The PDK used here is IHP SG13G2 with a modified .lib file: the timing, capacitance and power values were changed, while the .lef, .gds and wire RC files are unchanged. All results below are for the modified .lib, and differ from what the original PDK gives.

### src/rtl/exu_fu_sequencer_if.sv
// Decode / functional-unit / writeback bundle for the execute-stage issue sequencer.
// slave = sequencer side, master = the surrounding pipeline and units.
interface exu_fu_sequencer_if #(
  parameter int unsigned XLEN = 32
);
  logic            issue_valid;
  logic            issue_ready;
  logic [XLEN-1:0] issue_op1;
  logic [XLEN-1:0] issue_op2;
  logic [1:0]      issue_unit;
  logic [1:0]      issue_mode1;
  logic [2:0]      issue_mode2;
  logic [4:0]      issue_rd;
  logic [2:0]      fu_start;
  logic [XLEN-1:0] fu_op1;
  logic [XLEN-1:0] fu_op2;
  logic [1:0]      fu_mode1;
  logic [2:0]      fu_mode2;
  logic [2:0]      fu_done;
  logic [XLEN-1:0] fu_res_sh;
  logic [XLEN-1:0] fu_res_mul;
  logic [XLEN-1:0] fu_res_div;
  logic            wb_valid;
  logic            wb_ready;
  logic [XLEN-1:0] wb_data;
  logic [4:0]      wb_rd;
  logic            wb_err;
  logic            busy;
  logic [15:0]     ops_retired;

  modport slave (
    input  issue_valid, issue_op1, issue_op2, issue_unit, issue_mode1, issue_mode2, issue_rd,
    input  fu_done, fu_res_sh, fu_res_mul, fu_res_div, wb_ready,
    output issue_ready, fu_start, fu_op1, fu_op2, fu_mode1, fu_mode2,
    output wb_valid, wb_data, wb_rd, wb_err, busy, ops_retired
  );

  modport master (
    output issue_valid, issue_op1, issue_op2, issue_unit, issue_mode1, issue_mode2, issue_rd,
    output fu_done, fu_res_sh, fu_res_mul, fu_res_div, wb_ready,
    input  issue_ready, fu_start, fu_op1, fu_op2, fu_mode1, fu_mode2,
    input  wb_valid, wb_data, wb_rd, wb_err, busy, ops_retired
  );
endinterface

### src/rtl/exu_fu_sequencer.sv
// Execute-stage issue sequencer: launches one op on the shift/mul/div unit, waits for its
// done with a timeout, and hands the captured result to writeback.
module exu_fu_sequencer #(
  parameter int unsigned TIMEOUT = 64,
  parameter int unsigned XLEN    = 32
) (
  input logic               clk,
  input logic               rst,
  exu_fu_sequencer_if.slave bus
);
  localparam int unsigned TW = $clog2(TIMEOUT);

  typedef enum logic [1:0] {StIdle, StLaunch, StWait, StResp} state_e;

  state_e          state_q;
  logic [1:0]      unit_q;
  logic [TW-1:0]   timer_q;
  logic            issue_ready_q;
  logic [2:0]      fu_start_q;
  logic [XLEN-1:0] op1_q;
  logic [XLEN-1:0] op2_q;
  logic [1:0]      mode1_q;
  logic [2:0]      mode2_q;
  logic            wb_valid_q;
  logic [XLEN-1:0] wb_data_q;
  logic [4:0]      wb_rd_q;
  logic            wb_err_q;
  logic [15:0]     ops_q;

  logic            done_sel;
  logic [XLEN-1:0] res_sel;

  // Only the launched unit's done/result is ever looked at.
  always_comb begin
    done_sel = 1'b0;
    res_sel  = '0;
    case (unit_q)
      2'd0: begin done_sel = bus.fu_done[0]; res_sel = bus.fu_res_sh;  end
      2'd1: begin done_sel = bus.fu_done[1]; res_sel = bus.fu_res_mul; end
      2'd2: begin done_sel = bus.fu_done[2]; res_sel = bus.fu_res_div; end
      default: ;
    endcase
  end

  always_ff @(posedge clk or posedge rst) begin
    if (rst) begin
      state_q       <= StIdle;
      unit_q        <= '0;
      timer_q       <= '0;
      issue_ready_q <= 1'b0;
      fu_start_q    <= '0;
      op1_q         <= '0;
      op2_q         <= '0;
      mode1_q       <= '0;
      mode2_q       <= '0;
      wb_valid_q    <= 1'b0;
      wb_data_q     <= '0;
      wb_rd_q       <= '0;
      wb_err_q      <= 1'b0;
      ops_q         <= '0;
    end else begin
      case (state_q)
        StIdle: begin
          issue_ready_q <= 1'b1;
          if (issue_ready_q && bus.issue_valid) begin
            issue_ready_q <= 1'b0;
            op1_q         <= bus.issue_op1;
            op2_q         <= bus.issue_op2;
            mode1_q       <= bus.issue_mode1;
            mode2_q       <= bus.issue_mode2;
            unit_q        <= bus.issue_unit;
            wb_rd_q       <= bus.issue_rd;
            if (bus.issue_unit == 2'd3) begin
              // Reserved unit: answer with an error without touching any unit.
              wb_valid_q <= 1'b1;
              wb_err_q   <= 1'b1;
              wb_data_q  <= '0;
              state_q    <= StResp;
            end else begin
              fu_start_q <= 3'b001 << bus.issue_unit;
              state_q    <= StLaunch;
            end
          end
        end
        StLaunch: begin
          fu_start_q <= '0;
          timer_q    <= '0;
          state_q    <= StWait;
        end
        StWait: begin
          if (done_sel) begin
            wb_valid_q <= 1'b1;
            wb_err_q   <= 1'b0;
            wb_data_q  <= res_sel;
            state_q    <= StResp;
          end else if (timer_q == TW'(TIMEOUT - 1)) begin
            wb_valid_q <= 1'b1;
            wb_err_q   <= 1'b1;
            wb_data_q  <= '0;
            state_q    <= StResp;
          end else begin
            timer_q <= timer_q + 1'b1;
          end
        end
        StResp: begin
          if (bus.wb_ready) begin
            wb_valid_q    <= 1'b0;
            ops_q         <= ops_q + 16'd1;
            issue_ready_q <= 1'b1;
            state_q       <= StIdle;
          end
        end
        default: state_q <= StIdle;
      endcase
    end
  end

  assign bus.issue_ready = issue_ready_q;
  assign bus.fu_start    = fu_start_q;
  assign bus.fu_op1      = op1_q;
  assign bus.fu_op2      = op2_q;
  assign bus.fu_mode1    = mode1_q;
  assign bus.fu_mode2    = mode2_q;
  assign bus.wb_valid    = wb_valid_q;
  assign bus.wb_data     = wb_data_q;
  assign bus.wb_rd       = wb_rd_q;
  assign bus.wb_err      = wb_err_q;
  assign bus.busy        = (state_q != StIdle);
  assign bus.ops_retired = ops_q;
endmodule
### src/flat_wrapper.sv
// flat-port wrapper written by rule: the top's interface ports become plain ports
module exu_fu_sequencer_flat 
#(
  parameter int unsigned TIMEOUT = 64,
  parameter int unsigned XLEN    = 32
)
  (clk, rst, bus_issue_valid, bus_issue_op1, bus_issue_op2, bus_issue_unit, bus_issue_mode1, bus_issue_mode2, bus_issue_rd, bus_fu_done, bus_fu_res_sh, bus_fu_res_mul, bus_fu_res_div, bus_wb_ready, bus_issue_ready, bus_fu_start, bus_fu_op1, bus_fu_op2, bus_fu_mode1, bus_fu_mode2, bus_wb_valid, bus_wb_data, bus_wb_rd, bus_wb_err, bus_busy, bus_ops_retired);
  exu_fu_sequencer_if #(.XLEN(XLEN)) bus_i ();
  input logic clk;
  input logic rst;
  input wire logic [$bits(bus_i.issue_valid)-1:0] bus_issue_valid;
  input wire logic [$bits(bus_i.issue_op1)-1:0] bus_issue_op1;
  input wire logic [$bits(bus_i.issue_op2)-1:0] bus_issue_op2;
  input wire logic [$bits(bus_i.issue_unit)-1:0] bus_issue_unit;
  input wire logic [$bits(bus_i.issue_mode1)-1:0] bus_issue_mode1;
  input wire logic [$bits(bus_i.issue_mode2)-1:0] bus_issue_mode2;
  input wire logic [$bits(bus_i.issue_rd)-1:0] bus_issue_rd;
  input wire logic [$bits(bus_i.fu_done)-1:0] bus_fu_done;
  input wire logic [$bits(bus_i.fu_res_sh)-1:0] bus_fu_res_sh;
  input wire logic [$bits(bus_i.fu_res_mul)-1:0] bus_fu_res_mul;
  input wire logic [$bits(bus_i.fu_res_div)-1:0] bus_fu_res_div;
  input wire logic [$bits(bus_i.wb_ready)-1:0] bus_wb_ready;
  output wire logic [$bits(bus_i.issue_ready)-1:0] bus_issue_ready;
  output wire logic [$bits(bus_i.fu_start)-1:0] bus_fu_start;
  output wire logic [$bits(bus_i.fu_op1)-1:0] bus_fu_op1;
  output wire logic [$bits(bus_i.fu_op2)-1:0] bus_fu_op2;
  output wire logic [$bits(bus_i.fu_mode1)-1:0] bus_fu_mode1;
  output wire logic [$bits(bus_i.fu_mode2)-1:0] bus_fu_mode2;
  output wire logic [$bits(bus_i.wb_valid)-1:0] bus_wb_valid;
  output wire logic [$bits(bus_i.wb_data)-1:0] bus_wb_data;
  output wire logic [$bits(bus_i.wb_rd)-1:0] bus_wb_rd;
  output wire logic [$bits(bus_i.wb_err)-1:0] bus_wb_err;
  output wire logic [$bits(bus_i.busy)-1:0] bus_busy;
  output wire logic [$bits(bus_i.ops_retired)-1:0] bus_ops_retired;
  assign bus_i.issue_valid = bus_issue_valid;
  assign bus_i.issue_op1 = bus_issue_op1;
  assign bus_i.issue_op2 = bus_issue_op2;
  assign bus_i.issue_unit = bus_issue_unit;
  assign bus_i.issue_mode1 = bus_issue_mode1;
  assign bus_i.issue_mode2 = bus_issue_mode2;
  assign bus_i.issue_rd = bus_issue_rd;
  assign bus_i.fu_done = bus_fu_done;
  assign bus_i.fu_res_sh = bus_fu_res_sh;
  assign bus_i.fu_res_mul = bus_fu_res_mul;
  assign bus_i.fu_res_div = bus_fu_res_div;
  assign bus_i.wb_ready = bus_wb_ready;
  assign bus_issue_ready = bus_i.issue_ready;
  assign bus_fu_start = bus_i.fu_start;
  assign bus_fu_op1 = bus_i.fu_op1;
  assign bus_fu_op2 = bus_i.fu_op2;
  assign bus_fu_mode1 = bus_i.fu_mode1;
  assign bus_fu_mode2 = bus_i.fu_mode2;
  assign bus_wb_valid = bus_i.wb_valid;
  assign bus_wb_data = bus_i.wb_data;
  assign bus_wb_rd = bus_i.wb_rd;
  assign bus_wb_err = bus_i.wb_err;
  assign bus_busy = bus_i.busy;
  assign bus_ops_retired = bus_i.ops_retired;
  exu_fu_sequencer #(.TIMEOUT(TIMEOUT), .XLEN(XLEN)) u_core (.clk(clk), .rst(rst), .bus(bus_i));
endmodule
### config.mk
export PLATFORM = ihp-sg13g2
export DESIGN_NAME = exu_fu_sequencer_flat
export DESIGN_NICKNAME = d
export VERILOG_FILES = /design/src/rtl/exu_fu_sequencer_if.sv /design/src/rtl/exu_fu_sequencer.sv /design/src/flat_wrapper.sv
export SDC_FILE = /design/constraint.sdc
export NUM_CORES = 1
export LEC_CHECK = 0
export BUFFER_PORTS_ARGS = -buffer_cell sg13g2_buf_2
export CORE_MARGIN = 20
export CORE_UTILIZATION = 45
export CTS_BUF_LIST = sg13g2_buf_4
export CTS_CLUSTER_DIAMETER = 50
export DETAILED_ROUTE_END_ITERATION = 8
export GPL_TIMING_DRIVEN = 0
export LIB_FILES = /design/modified/sg13g2_stdcell_typ_1p20V_25C.lib
export PLACE_DENSITY = 0.8
export SLEW_MARGIN = 20
export SYNTH_ARGS = -nofsm -noshare
export SYNTH_HDL_FRONTEND = slang
export SYNTH_SLANG_ARGS = --single-unit
### constraint.sdc
create_clock -name clk -period 5.2 [get_ports clk]
set_input_delay 1.04 -clock clk [delete_from_list [all_inputs] [get_ports clk]]
set_output_delay 1.04 -clock clk [all_outputs]
set_load 0.05 [all_outputs]
### ihp-sg13g2_excerpts/config.mk
# From ihp-sg13g2/config.mk (excerpt)
# The design's config.mk overrides what is set with ?=.
export DONT_USE_CELLS += \
sg13g2_lgcp_1 \
sg13g2_sighold \
sg13g2_slgcp_1 \
sg13g2_dfrbp_2
export CORE_MARGIN ?= 17.5
export PLACE_DENSITY ?= 0.65
export MIN_ROUTING_LAYER    ?= Metal2
export MAX_ROUTING_LAYER    ?= Metal5
### ihp-sg13g2_excerpts/tech.lef
# From ihp-sg13g2/lef/sg13g2_tech.lef (excerpt)
LAYER Metal2
  TYPE ROUTING ;
  DIRECTION VERTICAL ;
  PITCH 0.48 ;
  WIDTH 0.20 ;
END Metal2
LAYER Metal3
  TYPE ROUTING ;
  DIRECTION HORIZONTAL ;
  PITCH 0.42 ;
  WIDTH 0.20 ;
END Metal3
LAYER Metal4
  TYPE ROUTING ;
  DIRECTION VERTICAL ;
  PITCH 0.48 ;
  WIDTH 0.20 ;
END Metal4
LAYER Metal5
  TYPE ROUTING ;
  DIRECTION HORIZONTAL ;
  PITCH 0.42 ;
  WIDTH 0.20 ;
END Metal5
# From ihp-sg13g2/lef/sg13g2_stdcell.lef (excerpt)
SITE CoreSite
  CLASS CORE ;
  SIZE 0.48 BY 3.78 ;
END CoreSite
### ihp-sg13g2_excerpts/setRC.tcl
# From ihp-sg13g2/setRC.tcl (excerpt)
# kohm/um and pF/um, for estimates until the routed wires are extracted.
set_layer_rc -layer Metal2 -resistance 2.53519E-03 -capacitance 1.69121E-04
set_layer_rc -layer Metal3 -resistance 1.54329E-03 -capacitance 1.82832E-04
set_layer_rc -layer Metal4 -resistance 6.31424E-04 -capacitance 1.66454E-04
set_layer_rc -layer Metal5 -resistance 6.84051E-04 -capacitance 8.57431E-05
set_wire_rc -signal -resistance 2.07259E-03 -capacitance 1.73072E-04
set_wire_rc -clock -resistance 2.48603E-03 -capacitance 1.44812E-04
### ihp-sg13g2_excerpts/modified/cells.lib
/* Modified .lib (not the original IHP SG13G2 values) */
/* Excerpt of the modified library that the flow read. Cells: for some kinds of gate, the type with
   the most total area after synthesis of run 1. Some cells of the worst setup path after layout of
   run 1 are included. Some of that path's arcs have their delay table, with only the index points
   near the path's slews and loads. Of an arc's conditions, only those that set its delay on the
   path are kept. Further tables are examples, with their first few index points only. Other cells,
   attributes and tables are omitted. */
/* /design/modified/sg13g2_stdcell_typ_1p20V_25C.lib (modified) */
library (sg13g2_stdcell_typ_1p20V_25C) {
  delay_model : table_lookup;
  capacitive_load_unit (1,pf);
  leakage_power_unit : "1pW";
  time_unit : "1ns";
  voltage_unit : "1V";
  nom_voltage : 1.2;
  power_lut_template (POWER_7x7ds1) {
    variable_1 : input_transition_time;
    variable_2 : total_output_net_capacitance;
  }
  lu_table_template (TIMING_DELAY_7x7ds1) {
    variable_1 : input_net_transition;
    variable_2 : total_output_net_capacitance;
  }
  power_lut_template (passive_POWER_7x1ds1) {
    variable_1 : input_transition_time;
  }
  cell (sg13g2_a21o_1) {
    area : 12.7008;
    cell_leakage_power : 183.623;
    pin (X) {
      direction : "output";
      function : "((A1*A2)+B1)";
      timing () {
        related_pin : "A1";
        timing_sense : positive_unate;
        timing_type : combinational;
        cell_rise (TIMING_DELAY_7x7ds1) {
          index_1 ("0.0186, 0.0966, 0.174");
          index_2 ("0.001, 0.0234");
          values ( \
            "0.127615, 0.239307", \
            "0.184296, 0.296185", \
            "0.224466, 0.338129" \
          );
        }
      }
      internal_power () {
        related_pin : "B1";
        rise_power (POWER_7x7ds1) {
          index_1 ("0.0186, 0.0966, 0.174");
          index_2 ("0.001, 0.0234");
          values ( \
            "0.00743085, 0.00792562", \
            "0.00700755, 0.00742745", \
            "0.00701597, 0.00729561" \
          );
        }
      }
    }
    pin (A1) {
      direction : "input";
      capacitance : 0.00298934;
    }
    pin (A2) {
      direction : "input";
      capacitance : 0.00308807;
    }
    pin (B1) {
      direction : "input";
      capacitance : 0.00289479;
    }
  }
  cell (sg13g2_and4_1) {
    area : 14.5152;
    cell_leakage_power : 188.367;
    pin (X) {
      direction : "output";
      function : "(A*B*C*D)";
      timing () {
        related_pin : "A";
        timing_sense : positive_unate;
        timing_type : combinational;
        cell_rise (TIMING_DELAY_7x7ds1) {
          index_1 ("0.0186, 0.0966");
          index_2 ("0.001, 0.0234, 0.039");
          values ( \
            "0.179777, 0.310707, 0.382704", \
            "0.227299, 0.359313, 0.431182" \
          );
        }
      }
    }
    pin (A) {
      direction : "input";
      capacitance : 0.00319919;
    }
    pin (B) {
      direction : "input";
      capacitance : 0.00336932;
    }
    pin (C) {
      direction : "input";
      capacitance : 0.00336311;
    }
    pin (D) {
      direction : "input";
      capacitance : 0.00337385;
    }
  }
  cell (sg13g2_buf_1) {
    area : 7.2576;
    cell_leakage_power : 86.0473;
    pin (X) {
      direction : "output";
      function : "A";
      timing () {
        related_pin : "A";
        timing_sense : positive_unate;
        timing_type : combinational;
        cell_rise (TIMING_DELAY_7x7ds1) {
          index_1 ("0.0186, 0.0966, 0.174, 0.3294, 0.6408");
          index_2 ("0.001, 0.0234, 0.039, 0.0648, 0.108");
          values ( \
            "0.0700783, 0.162594, 0.224036, 0.325455, 0.494866", \
            "0.116994, 0.210411, 0.271954, 0.373213, 0.542884", \
            "0.146341, 0.240798, 0.302224, 0.403653, 0.573097", \
            "0.1874, 0.285813, 0.347122, 0.448094, 0.617339", \
            "0.242599, 0.351101, 0.411885, 0.512728, 0.681344" \
          );
        }
      }
    }
    pin (A) {
      direction : "input";
      capacitance : 0.002535;
    }
  }
  cell (sg13g2_buf_2) {
    area : 9.072;
    pin (X) {
      direction : "output";
      function : "A";
      timing () {
        related_pin : "A";
        timing_sense : positive_unate;
        timing_type : combinational;
        cell_fall (TIMING_DELAY_7x7ds1) {
          index_1 ("0.0186, 0.0966");
          index_2 ("0.001, 0.0468, 0.078");
          values ( \
            "0.0860773, 0.172821, 0.222365", \
            "0.137233, 0.22581, 0.275475" \
          );
        }
      }
    }
    pin (A) {
      direction : "input";
      capacitance : 0.00293357;
    }
  }
  cell (sg13g2_dfrbpq_1) {
    area : 48.9888;
    cell_leakage_power : 581.988;
    pin (Q) {
      direction : "output";
      function : "IQ";
      timing () {
        related_pin : "CLK";
        timing_sense : non_unate;
        timing_type : rising_edge;
        cell_rise (TIMING_DELAY_7x7ds1) {
          index_1 ("0.0186, 0.0966, 0.174");
          index_2 ("0.001, 0.0234, 0.039");
          values ( \
            "0.167254, 0.237065, 0.283413", \
            "0.207455, 0.277881, 0.324353", \
            "0.234921, 0.305218, 0.351678" \
          );
        }
      }
    }
    pin (CLK) {
      direction : "input";
      capacitance : 0.00384986;
      internal_power () {
        rise_power (passive_POWER_7x1ds1) {
          index_1 ("0.0186, 0.0966, 0.174");
          values ( \
            "0.0142504, 0.013752, 0.0137861" \
          );
        }
      }
    }
    pin (D) {
      direction : "input";
      capacitance : 0.00197327;
    }
    pin (RESET_B) {
      direction : "input";
      capacitance : 0.00707046;
    }
    ff (IQ,IQN) {
      clear : "RESET_B'";
      clocked_on : "CLK";
      next_state : "D";
    }
  }
  cell (sg13g2_inv_1) {
    area : 5.4432;
    cell_leakage_power : 65.5233;
    pin (Y) {
      direction : "output";
      function : "!(A)";
      timing () {
        related_pin : "A";
        timing_sense : negative_unate;
        timing_type : combinational;
        cell_rise (TIMING_DELAY_7x7ds1) {
          index_1 ("0.0186, 0.0966, 0.174");
          index_2 ("0.001, 0.0234, 0.039");
          values ( \
            "0.0238551, 0.0984804, 0.148639", \
            "0.0462067, 0.14776, 0.199917", \
            "0.0573728, 0.186795, 0.245035" \
          );
        }
      }
    }
    pin (A) {
      direction : "input";
      capacitance : 0.00321154;
    }
  }
  cell (sg13g2_mux2_1) {
    area : 18.144;
    cell_leakage_power : 369.509;
    pin (X) {
      direction : "output";
      function : "(!S*A0)+(S*A1)";
      timing () {
        related_pin : "S";
        timing_sense : negative_unate;
        timing_type : combinational;
        when : "(A0 * !A1)";
        cell_fall (TIMING_DELAY_7x7ds1) {
          index_1 ("0.174, 0.3294, 0.6408");
          index_2 ("0.001, 0.0234, 0.039");
          values ( \
            "0.309226, 0.414645, 0.472882", \
            "0.358051, 0.463621, 0.521698", \
            "0.429467, 0.535075, 0.593304" \
          );
        }
      }
      internal_power () {
        related_pin : "S";
        rise_power (POWER_7x7ds1) {
          index_1 ("0.0186, 0.0966, 0.174");
          index_2 ("0.001, 0.0234");
          values ( \
            "0.00907677, 0.00945737", \
            "0.00898543, 0.00934673", \
            "0.00895423, 0.00924473" \
          );
        }
      }
    }
    pin (A0) {
      direction : "input";
      capacitance : 0.00294738;
    }
    pin (A1) {
      direction : "input";
      capacitance : 0.00305769;
    }
    pin (S) {
      direction : "input";
      capacitance : 0.00535333;
    }
  }
  cell (sg13g2_nand2_1) {
    area : 7.2576;
    cell_leakage_power : 89.3702;
    pin (Y) {
      direction : "output";
      function : "!(A*B)";
      timing () {
        related_pin : "B";
        timing_sense : negative_unate;
        timing_type : combinational;
        cell_rise (TIMING_DELAY_7x7ds1) {
          index_1 ("0.0186, 0.0966, 0.174");
          index_2 ("0.0234, 0.039");
          values ( \
            "0.147086, 0.217664", \
            "0.217561, 0.290161", \
            "0.274003, 0.354448" \
          );
        }
      }
    }
    pin (A) {
      direction : "input";
      capacitance : 0.00409802;
    }
    pin (B) {
      direction : "input";
      capacitance : 0.00422893;
    }
  }
  cell (sg13g2_nand2b_1) {
    area : 9.072;
    pin (Y) {
      direction : "output";
      function : "!(!A_N*B)";
      timing () {
        related_pin : "A_N";
        timing_sense : positive_unate;
        timing_type : combinational;
        cell_rise (TIMING_DELAY_7x7ds1) {
          index_1 ("0.174, 0.3294");
          index_2 ("0.001, 0.0234");
          values ( \
            "0.173554, 0.28219", \
            "0.221864, 0.334152" \
          );
        }
      }
    }
    pin (A_N) {
      direction : "input";
      capacitance : 0.0031839;
    }
    pin (B) {
      direction : "input";
      capacitance : 0.00429603;
    }
  }
  cell (sg13g2_nor3_1) {
    area : 9.072;
    cell_leakage_power : 94.1333;
    pin (Y) {
      direction : "output";
      function : "!(A+B+C)";
      timing () {
        related_pin : "A";
        timing_sense : negative_unate;
        timing_type : combinational;
        cell_rise (TIMING_DELAY_7x7ds1) {
          index_1 ("0.0186, 0.0966");
          index_2 ("0.001, 0.0234, 0.039");
          values ( \
            "0.133574, 0.479547, 0.717127", \
            "0.178072, 0.527192, 0.765516" \
          );
        }
      }
    }
    pin (A) {
      direction : "input";
      capacitance : 0.00295076;
    }
    pin (B) {
      direction : "input";
      capacitance : 0.00296181;
    }
    pin (C) {
      direction : "input";
      capacitance : 0.00284078;
    }
  }
  cell (sg13g2_o21ai_1) {
    area : 9.072;
    cell_leakage_power : 159.566;
    pin (Y) {
      direction : "output";
      function : "!((A1+A2)*B1)";
      timing () {
        related_pin : "A1";
        timing_sense : negative_unate;
        timing_type : combinational;
        cell_rise (TIMING_DELAY_7x7ds1) {
          index_1 ("0.0186, 0.0966");
          index_2 ("0.001, 0.0234");
          values ( \
            "0.108952, 0.364512", \
            "0.155418, 0.417332" \
          );
        }
      }
    }
    pin (A1) {
      direction : "input";
      capacitance : 0.00364127;
    }
    pin (A2) {
      direction : "input";
      capacitance : 0.00360785;
    }
    pin (B1) {
      direction : "input";
      capacitance : 0.0034664;
    }
  }
  cell (sg13g2_or2_1) {
    area : 9.072;
    cell_leakage_power : 178.087;
    pin (X) {
      direction : "output";
      function : "(A+B)";
      timing () {
        related_pin : "A";
        timing_sense : positive_unate;
        timing_type : combinational;
        cell_rise (TIMING_DELAY_7x7ds1) {
          index_1 ("0.0186, 0.0966, 0.174");
          index_2 ("0.001, 0.0234");
          values ( \
            "0.0682037, 0.148033", \
            "0.113172, 0.193634", \
            "0.142171, 0.223685" \
          );
        }
      }
    }
    pin (A) {
      direction : "input";
      capacitance : 0.00251812;
    }
    pin (B) {
      direction : "input";
      capacitance : 0.00234306;
    }
  }
  cell (sg13g2_xnor2_1) {
    area : 14.5152;
    cell_leakage_power : 157.761;
    pin (Y) {
      direction : "output";
      function : "!(A^B)";
      timing () {
        related_pin : "A";
        timing_sense : non_unate;
        timing_type : combinational;
        cell_rise (TIMING_DELAY_7x7ds1) {
          index_1 ("0.0186, 0.0966");
          index_2 ("0.001, 0.0234, 0.039");
          values ( \
            "0.0941053, 0.322498, 0.47808", \
            "0.141752, 0.378149, 0.534361" \
          );
        }
      }
    }
    pin (A) {
      direction : "input";
      capacitance : 0.00832025;
    }
    pin (B) {
      direction : "input";
      capacitance : 0.0075307;
    }
  }
}
(results with the modified .lib)
Use of the excerpt's cells after synthesis of run 1.
Instances and area: dfrbpq_1 (count 138, total area 6760.5 um2); mux2_1 (count 108, total area 1959.6 um2); a21o_1 (count 38, total area 482.6 um2); nor3_1 (count 35, total area 317.5 um2); buf_1 (count 36, total area 261.3 um2); xnor2_1 (count 13, total area 188.7 um2); nand2_1 (count 19, total area 137.9 um2); o21ai_1 (count 10, total area 90.7 um2); inv_1 (count 11, total area 59.9 um2); and4_1 (count 3, total area 43.5 um2); nand2b_1 (count 2, total area 18.1 um2); or2_1 (count 2, total area 18.1 um2); buf_2 (count 1, total area 9.1 um2); types not in the excerpt (13) (count 82, total area 911.3 um2); total (count 498, total area 11258.8 um2).

Worst setup path after layout of run 1, arc by arc. With extracted wires. A load is pins plus wire; the timer also models wire resistance, so a delay can differ from the table's value at that load.

Path kind: in2reg. Arrival at the input port: 1.0400 ns.

Arcs: buf_2 (arc A -> X, transitions fall -> fall, wire delay to the input 0.0002 ns, input slew 0.0003 ns, fanout 3, load 0.0154 pF, cell delay 0.1012 ns); nand2_1 (arc B -> Y, transitions fall -> rise, wire delay to the input 0.0001 ns, input slew 0.0494 ns, fanout 5, load 0.0237 pF, cell delay 0.1761 ns); nand2b_1 (arc A_N -> Y, transitions rise -> rise, wire delay to the input 0.0003 ns, input slew 0.1782 ns, fanout 1, load 0.0049 pF, cell delay 0.1938 ns); buf_1 (arc A -> X, transitions rise -> rise, wire delay to the input 0.0000 ns, input slew 0.0946 ns, fanout 6, load 0.0403 pF, cell delay 0.2748 ns); buf_1 (arc A -> X, transitions rise -> rise, wire delay to the input 0.0003 ns, input slew 0.2386 ns, fanout 3, load 0.0271 pF, cell delay 0.2737 ns); buf_1 (arc A -> X, transitions rise -> rise, wire delay to the input 0.0003 ns, input slew 0.1656 ns, fanout 8, load 0.0658 pF, cell delay 0.4028 ns); buf_1 (arc A -> X, transitions rise -> rise, wire delay to the input 0.0029 ns, input slew 0.3830 ns, fanout 3, load 0.0170 pF, cell delay 0.2683 ns); buf_1 (arc A -> X, transitions rise -> rise, wire delay to the input 0.0001 ns, input slew 0.1172 ns, fanout 8, load 0.0576 pF, cell delay 0.3526 ns); mux2_1 (arc S -> X, transitions rise -> fall, wire delay to the input 0.0006 ns, input slew 0.3369 ns, fanout 1, load 0.0047 pF, cell delay 0.3772 ns).

Data arrival time: 3.4653 ns. Required time: 5.6793 ns. Setup slack: 2.2140 ns.

(results with the modified .lib)
==> results.md, run 1 <==
* CTS resizes at 0
* Req. time, crit path at 5680 ps
* Drt total wl at just under 30 mm
* Initial core utilization at 0.460
* Die W at approximately 200 µm
* Boundary Pins at between 300 and 400
* Pins Over Slew Limit at 0
* Die Ht at roughly 200 µm
* Htree depth at 5
* Vias in the first global route at ~5700
* Synth warn at 1
* WL Metal2 at 16.1 mm
* # DRC at 0
* Initial antenna violation count at 0
* Drt wl/cell at between 30 and 40 µm
* Rows at roughly 40
* Largest net degree at the start of global routing at 17
* Drt pass-1 iters at 4
* Internal power at between 0.003 and 0.004 W
* Area contributors post-synth: dfrbpq_1 60%, mux2_1 17%, a21o_1 4.3%, a22oi_1 3.4%, nor3_1 2.8%
* Final hold vios at 0
* Synth cell count leaders: 138 x dfrbpq_1, 108 x mux2_1, 38 x a21o_1
* Failing checks: fanout limit
* GP Congestion at ~0.6
* Routed length on Metal4 at 564 µm
* Layout Skew at 20.9 ps
* TritonCTS clock tree: done
* Clk pwr share at 0.147
* Final-stage net count at 1090
* Antenna Nets Post-Route at 0
* Share of layout cells above drive strength 1 at 0.403
* Worst Path Max Fanout at 8
* Count of different cell masters after synthesis at 26
* Tapcells at 0
* Power, Total at 0.00576 W
* Critical Path Sink Type: register
* 1st-iter DRT viols at between 150 and 200
* Post-CTS Setup Inserts at 0
* Clock root buffer: buf_4
* Yosys reg bits at 138
* Fmax at 335 MHz
* Combinational power share at 0.367
* # port buffers at 307
* Share of power burned in registers at 0.486
* Top-count cell post-synth: dfrbpq_1
* Fin crit share at 0.574
* Seq/Total Area, Yosys at 0.600
* Worst hold path type: register to register
* Clock sinks at around 140
* Vias per cell at 5.76
* Yosys top cell by area: dfrbpq_1
* Max-cap check violation count at 0
* Max-Slew Margin vs Limit at 0.687
* Synth Cell Area at 0.0113 mm²
* Final antenna diode count at 0
* Max-fanout violation count at 1
* Clock Path Buffers at 3
* Layout area overhead at 35.9%
* Leakage Power at ~620 nW
* Clock period minus worst slack at roughly 3000 ps
* Max VDD drop at 2.93 mV
* Outcome: finished with violations
* Num CTS Buffers at 49
* Clock-pin slew on the worst setup and hold paths at 60 ps
* Vias post-DR at ~5300
* DP Wirelength at ~24 mm
* Switch Pwr at around 0.0018 W
* Final Util at 0.625
* Mapped Cells at 498
* Metal3 routed WL at 12.2 mm
* Post-Synthesis Net Count at 677
* Die Footprint at slightly below 0.04 mm²
* Post-synthesis average cell area at ~23 µm²
* Pwr Density at between 300 and 400 mW/mm²
* Gr ovfl total at 0
* Hold Buf Count CTS at 0
* Switching share of power at 0.309
* Ys flop type: dfrbpq_1
* Crit path DAT at 3470 ps
* Fillers at 1233
* Core area at 0.0245 mm²
* RSZ-0062 raised after global routing: no
* Area share of the largest cell type after synthesis at 0.600
* Critical path class: input pin to register
* Final setup vio count at 0
* GR Util All Layers at 0.0951
* Skew-Pair Late Insertion Delay at 620 ps
* Slew @ Worst Pin at 784 ps
* Startpoint types: input pin
* First-pass GRT wire length at 41.8 mm
metrics by stage:
step / hold slack, ps / instances / setup WS [ps] / TNS [ps] / instance area, µm²
finish: 369 / 919 / 2210 / 0 / 15300
floorplan: 358 / 498 / 126 / 0 / 11300
global placement: 349 / 805 / -968 / -127060 / 14000
detailed placement: 352 / 860 / 1520 / 0 / 14400
global route: 409 / 919 / 1950 / 0 / 15300
CTS: 373 / 919 / 2150 / 0 / 15300
cell type report:
type	instances	area [µm²]	share of cell area
buffer	39	318	0.0208
clock buffer	59	856	0.0560
inverter	11	59.9	0.00391
multi-input combinational	310	4120	0.269
sequential	138	6760	0.442
timing repair buffer	362	3180	0.208
critical path: stages:
cell and delay [ps]:
buf_2 100, nand2_1 180, nand2b_1 190, buf_1 270, buf_1 270, buf_1 400, buf_1 270, buf_1 350
mux2_1 380
layer usage:
metal,vias up,track usage,part of all wire
Metal1,2760,-,-
Metal2,2459,0.251,0.56
Metal3,70,0.142,0.42
Metal4,0,0.000342,0.020
Metal5,-,0,0
state kept, by name, indices dropped and copies added, names as in the netlist:
name	count
u_core.bus.fu_start	3
u_core.unit_q	2
u_core.bus.ops_retired	16
u_core.bus.fu_mode2	3
u_core.bus.fu_op1	32
u_core.timer_q	6
u_core.bus.wb_valid	1
u_core.bus.fu_op2	32
u_core.bus.wb_data	32
u_core.bus.wb_err	1
u_core.bus.issue_ready	1
u_core.bus.fu_mode1	2
u_core.state_q	2
u_core.bus.wb_rd	5
layout by cell type (no fill, tap or decap), drive strengths merged:
cell	netlist	routed
dfrbpq	138	138
buf	39	460
nor4	2	2
nand3b	2	2
a21oi	9	9
nor3	35	35
a22oi	35	35
mux2	108	108
nor2b	1	1
xnor2	13	13
nand2	19	19
o21ai	10	10
inv	11	11
or2	2	2
a21o	38	38
nand4	6	6
and2	3	3
xor2	3	3
nand3	6	6
nor2	6	6
and4	3	3
nand2b	2	2
a221oi	7	7
final timing paths:
kind / start / end / slack, ps / cells after the start
max in group asynchronous: rst / u_core.bus.fu_op1[0] / 2550 / 8
worst min register to register: u_core.bus.wb_err / u_core.bus.wb_err / 370 / 2
worst max-delay path: bus_issue_valid / u_core.bus.fu_op1[10] / 2210 / 9
min in group asynchronous: rst / u_core.bus.fu_op1[16] / 1170 / 4
worst max register to register: u_core.state_q[1] / u_core.bus.fu_op1[10] / 2220 / 10
worst min-delay path: u_core.bus.wb_err / u_core.bus.wb_err / 370 / 2
power by group through the flow:
stage	logic, W	clock network [W]	registers (W)
6_report	0.00211	0.000848	0.00280
5_1_grt	0.00222	0.000905	0.00283
4_1_cts	0.00212	0.000855	0.00280
3_5_place_dp	0.00212	0	0.00283
3_3_place_gp	0.00204	0	0.00285
2_1_floorplan	0.000748	0	0.00351
cells by family (layout without fill, tap and decap cells):
logic type | after synthesis | after routing | share of synthesized area
compound gates | 99 | 99 | 0.101
xor+xnor | 16 | 16 | 0.0206
buf+inv | 50 | 471 | 0.0335
flops | 138 | 138 | 0.600
mux | 108 | 108 | 0.174
simple gates | 87 | 87 | 0.0704
Note: power is estimated with default switching activity, not from simulation.
==> run 2: changes to the inputs <==
==> constraint.sdc (replaced) <==
create_clock -name clk -period 2.6 [get_ports clk]
set_input_delay 0.52 -clock clk [delete_from_list [all_inputs] [get_ports clk]]
set_output_delay 0.52 -clock clk [all_outputs]
set_load 0.05 [all_outputs]
(results with the modified .lib)
==> results.md, run 2 (synthesis gave the netlist of run 1 again) <==
* Core area at 0.0245 mm²
* Tapcells at 0
* Failing checks: fanout limit
* Clock Path Buffers at 3
* Most common cell after layout, fill and taps aside: buf_2
* Place WS at -601 ps
* Vias post-DR at 5313
* Die Ht at 198 µm
* Worst reg2reg startpoint: u_core.state_q[1]
* Max-cap check violation count at 0
* 1st-iter DRT viols at 255
* # port buffers at 307
* Fmax at between 400 and 500 MHz
* Gr ovfl total at 0
* Vias in the first global route at 5831
* R2r setup slk at 150 ps
* GP Congestion at 0.593
* Layout Skew at 20.4 ps
* Max-Slew Margin vs Limit at 0.769
* Clock sinks at 138
* RSZ-0062 raised after global routing: no
* Critical Path Sink Type: register
* Final antenna diode count at 0
* Die W at roughly 200 µm
* Fillers at 1209
* Drt pass-1 iters at 4
* Hold path cells at 2
* Most frequent cells in the layout: 316 x buf_2, 138 x dfrbpq_1, 108 x mux2_1
* Worst Path Max Fanout at 8
* Req. time, crit path at 3060 ps
* Worst setup margin at ~150 ps
* Drt total wl at just under 30 mm
* Outcome: finished with violations
* Htree depth at 5
* # DRC at 0
* Skew-Pair Late Insertion Delay at roughly 620 ps
* Pwr Density at 752 mW/mm²
* Clock period minus worst slack at 2450 ps
* Slew @ Worst Pin at 579 ps
* Hold path startpoint: bus_issue_mode1[1]
* Max VDD drop at 8.03 mV
* Pins Over Slew Limit at 0
* Crit path DAT at 2920 ps
* Fin crit share at 0.943
* Startpoint types: register
* Register Area at between 0.006 and 0.007 mm²
* Layout area overhead at 36.2%
* Final hold vios at 0
* Crit path max-delay cell type: nor4_1
* Final Util at 0.627
* Critical Path Max Stage Delay at 660 ps
* Final setup vio count at 0
* Leakage Power at 624 nW
* Clock-pin slew on the worst setup and hold paths at 70 ps
* Multi-input gate area at 0.00413 mm²
* Max-fanout violation count at 1
* DP Wirelength at around 24 mm
* Critical path class: register to register
* Hold_ws at roughly 170 ps
* WHS Endpoint: u_core.bus.fu_mode1[1]
* R2R cell count at 6
* First-pass GRT wire length at about 42 mm
* Power, Total at 0.0115 W
* Worst hold path type: input pin to register
* Largest net degree at the start of global routing at 17
* Rows at 41
* Initial antenna violation count at 0
* Antenna Nets Post-Route at 0
* Setup TNS at 0 ps
* Die Footprint at around 0.04 mm²
* Num CTS Buffers at 49
* Drt wl/cell at 31.5 µm
* Initial core utilization at 0.460
* Clock root buffer: buf_4
* Critical-path cell list: buf_8 > buf_1 > nand3_1 > nor4_1 > nand2_1 > xnor2_1
* Share of layout cells above drive strength 1 at 0.416
* Vias per cell at 5.78
* RR Endpoint: u_core.bus.ops_retired[8]
* Boundary Pins at 308
* Hold Buf Count CTS at 0
* Final-stage net count at roughly 1100
* GR Util All Layers at 0.0963
* TritonCTS clock tree: done
[run 2: critical path, delay by kind of cell, from the launching register on]
family,cells,cell delay (ps)
and+or+nand+nor,3,1480
DFF,1,220
buffers and inverters,2,350
xor gates and xnor gates,1,270
[run 2: where the power goes]
group,internal [W],switching [W],total [W]
clock,0.00103,0.000681,0.00171
sequential,0.00527,0.000322,0.00559
combinational,0.00167,0.00256,0.00423
[run 2: worst max-delay path by stage]
stage                                 start                          to  slack [ps]  depth (start not counted)
after floorplan                bus_wb_ready  u_core.bus.ops_retired[15]         280                          4
after global placement      bus_issue_valid        u_core.bus.fu_op1[7]        -200                          7
after detailed placement    bus_issue_valid       u_core.bus.fu_op1[12]        -600                          9
after CTS                  u_core.unit_q[1]      u_core.bus.wb_data[13]          10                          9
after global routing      u_core.state_q[1]   u_core.bus.ops_retired[8]          20                          6
final                     u_core.state_q[1]   u_core.bus.ops_retired[8]         150                          6
[run 2: repair_timing]
action                                  4_1_cts  5_1_grt
setup buffers                                 3        1
endpoints found under the setup margin       47       21
pin swaps                                     1        0
resized for setup                             6        4
hold endpoints to repair                      0        0
[run 2: stage by stage]
stage	cell area [µm²]	cells
floorplan	11300	498
global placement	14100	805
detailed placement	14400	858
CTS	15300	918
global route	15300	919
finish	15300	919
[run 2: per-layer routing]
metal | up-vias | global-route usage | routed length (µm)
Metal5 | - | 0 | 0
Metal4 | 0 | 0.00274 | 555
Metal2 | 2472 | 0.250 | 16200
Metal1 | 2769 | - | -
Metal3 | 72 | 0.145 | 12200
[run 2: final cells by class]
type                    instances  share of cell area
plain buffers                  37              0.0200
clock buffers                  59              0.0558
inverters                      11             0.00426
multi-input cells             310               0.269
flip-flops and latches        138               0.441
repair buffers                364               0.210
==> run 3: changes to the inputs <==
--- a/config.mk
+++ b/config.mk
@@ -14,6 +14,7 @@
 export GPL_TIMING_DRIVEN = 0
 export LIB_FILES = /design/modified/sg13g2_stdcell_typ_1p20V_25C.lib
 export PLACE_DENSITY = 0.8
+export RECOVER_POWER = 25
 export SLEW_MARGIN = 20
 export SYNTH_ARGS = -nofsm -noshare
 export SYNTH_HDL_FRONTEND = slang
(results with the modified .lib)
==> results.md, run 3 (synthesis gave the netlist of run 1 again) <==
* Gr ovfl total at 0
* Rows at 41
* WL Metal2 at 16.1 mm
* Pins Over Slew Limit at 0
* First-pass GRT wire length at approximately 42 mm
* Clock sinks at 138
* Drt total wl at 28.9 mm
* Crit path max-delay cell type: nor4_1
* GRT busiest layer: Metal2
* Req. time, crit path at 3060 ps
* Tapcells at 0
* Largest net degree at the start of global routing at 17
* Fmax at around 410 MHz
* Max VDD drop at 8.03 mV
* # port buffers at 307
* Outcome: finished with violations
* Pwr Density at about 750 mW/mm²
* Slew @ Worst Pin at 579 ps
* Worst reg2reg startpoint: u_core.state_q[1]
* Metal2 Track Usage GR at 0.250
* 1st-iter DRT viols at about 260
* R2R cell count at 6
* Clock period minus worst slack at 2450 ps
* TritonCTS clock tree: done
* Metal4 Usage GRT at 0.00274
* Final-stage net count at approximately 1100
* Design Area, Final at approximately 0.015 mm²
* Max-fanout violation count at 1
* Startpoint types: register
* Num CTS Buffers at 49
* Share of layout cells above drive strength 1 at 0.415
* GP Congestion at just under 0.6
* Initial core utilization at 0.460
* Vias in the first global route at roughly 6000
* Worst hold path type: input pin to register
* Critical Path Max Stage Delay at 660 ps
* Die W at 198 µm
* Final hold vios at 0
* Max-cap check violation count at 0
* Critical-path cell list: buf_8 > buf_1 > nand3_1 > nor4_1 > nand2_1 > xnor2_1
* Failing checks: fanout limit
* Critical path endpoint: u_core.bus.ops_retired[8]
* Metal3 routed WL at 12.2 mm
* Final antenna diode count at 0
* Leakage Power at 624 nW
* Vias post-DR at 5315
* Critical path class: register to register
* Max-Slew Margin vs Limit at 0.769
* Hold Buf Count CTS at 0
* DP Area at 0.0144 mm²
* Metal3 track demand over resource at 0.145
* Clock Path Buffers at 3
* Layout Skew at 20.4 ps
* RR Endpoint: u_core.bus.ops_retired[8]
* Clock root buffer: buf_4
* # DRC at 0
* Initial antenna violation count at 0
* Die Footprint at 0.0393 mm²
* Hold_ws at 171 ps
* Drt wl/cell at about 31 µm
* Crit. Startpoint: u_core.state_q[1]
* Layout area overhead at 36.2%
* Routed length on Metal4 at roughly 610 µm
* Worst Path Max Fanout at 8
* Drt pass-1 iters at 4
* Most frequent cells in the layout: 315 x buf_2, 138 x dfrbpq_1, 108 x mux2_1
* Final setup vio count at 0
* Core area at 0.0245 mm²
* Crit path DAT at approximately 2900 ps
* RSZ-0062 raised after global routing: no
* Antenna Nets Post-Route at 0
* Vias per cell at 5.78
* Fin crit share at 0.943
* Clock-pin slew on the worst setup and hold paths at around 70 ps
* GR Util All Layers at 0.0963
* Fillers at 1208
* R2r setup slk at 150 ps
* Critical Path Sink Type: register
* Boundary Pins at approximately 300
* Htree depth at 5
* Die Ht at 198 µm
* DP Wirelength at 23.6 mm
* Most common cell after layout, fill and taps aside: buf_2
* Skew-Pair Late Insertion Delay at 620 ps
==> run 3: changes by cell type in the layout (fill, tap and decap cells not counted) <==
cell and change:
buf_1 +1, buf_2 -1
==> run 3: cell type report <==
class	instances	area [µm²]	area share
Inverter	11	65.3	0.00426
Sequential cell	138	6760	0.441
Clock buffer	59	856	0.0558
Multi-Input combinational cell	310	4130	0.269
Buffer	37	307	0.0200
Timing Repair Buffer	364	3220	0.210
==> run 3: per-layer routing <==
layer   vias up  part of all wire
Metal1     2768                 -
Metal2     2467              0.56
Metal3       80              0.42
Metal4        0             0.021
Metal5        -                 0
==> run 3: how the worst min path moves through the flow <==
stage	depth (start not counted)	slack (ps)	start	end
finish	2	170	bus_issue_mode1[1]	u_core.bus.fu_mode1[1]
global route	2	90	bus_issue_op1[3]	u_core.bus.fu_op1[3]
CTS	2	140	bus_issue_op1[29]	u_core.bus.fu_op1[29]
detailed placement	1	370	u_core.bus.ops_retired[15]	u_core.bus.ops_retired[15]
global placement	2	350	u_core.bus.wb_err	u_core.bus.wb_err
floorplan	2	360	u_core.unit_q[0]	u_core.unit_q[0]
==> run 3: report_power, final <==
part / switching [W] / internal (W) / total, W
registers: 0.000322 / 0.00527 / 0.00559
clock network: 0.000680 / 0.00103 / 0.00171
logic: 0.00256 / 0.00167 / 0.00423
==> run 3: repair_timing <==
| action | 4_1_cts | 5_1_grt |
|---|---|---|
| setup endpoints to repair | 47 | 21 |
| pin swaps | 1 | 0 |
| setup buffers | 3 | 1 |
| resized for setup | 6 | 4 |
==> run 3: stage by stage <==
step	utilization	setup TNS (ps)	total power (W)	setup slack, ps	cells
detailed placement	0.590	-10800	0.00988	-601	858
floorplan	-	0	0.00846	280	498
global route	0.627	0	0.0120	22.5	919
CTS	0.626	0	0.0116	13.7	918
finish	0.627	0	0.0115	147	919
global placement	0.574	-3260	0.00971	-196	805
==> run 3: worst max-delay path, delay by kind of cell (launching register included) <==
kind / cells / cell delay [ps]
xor+xnor: 1 / 270
buf+inv: 2 / 350
simple gates: 3 / 1480
flops: 1 / 220
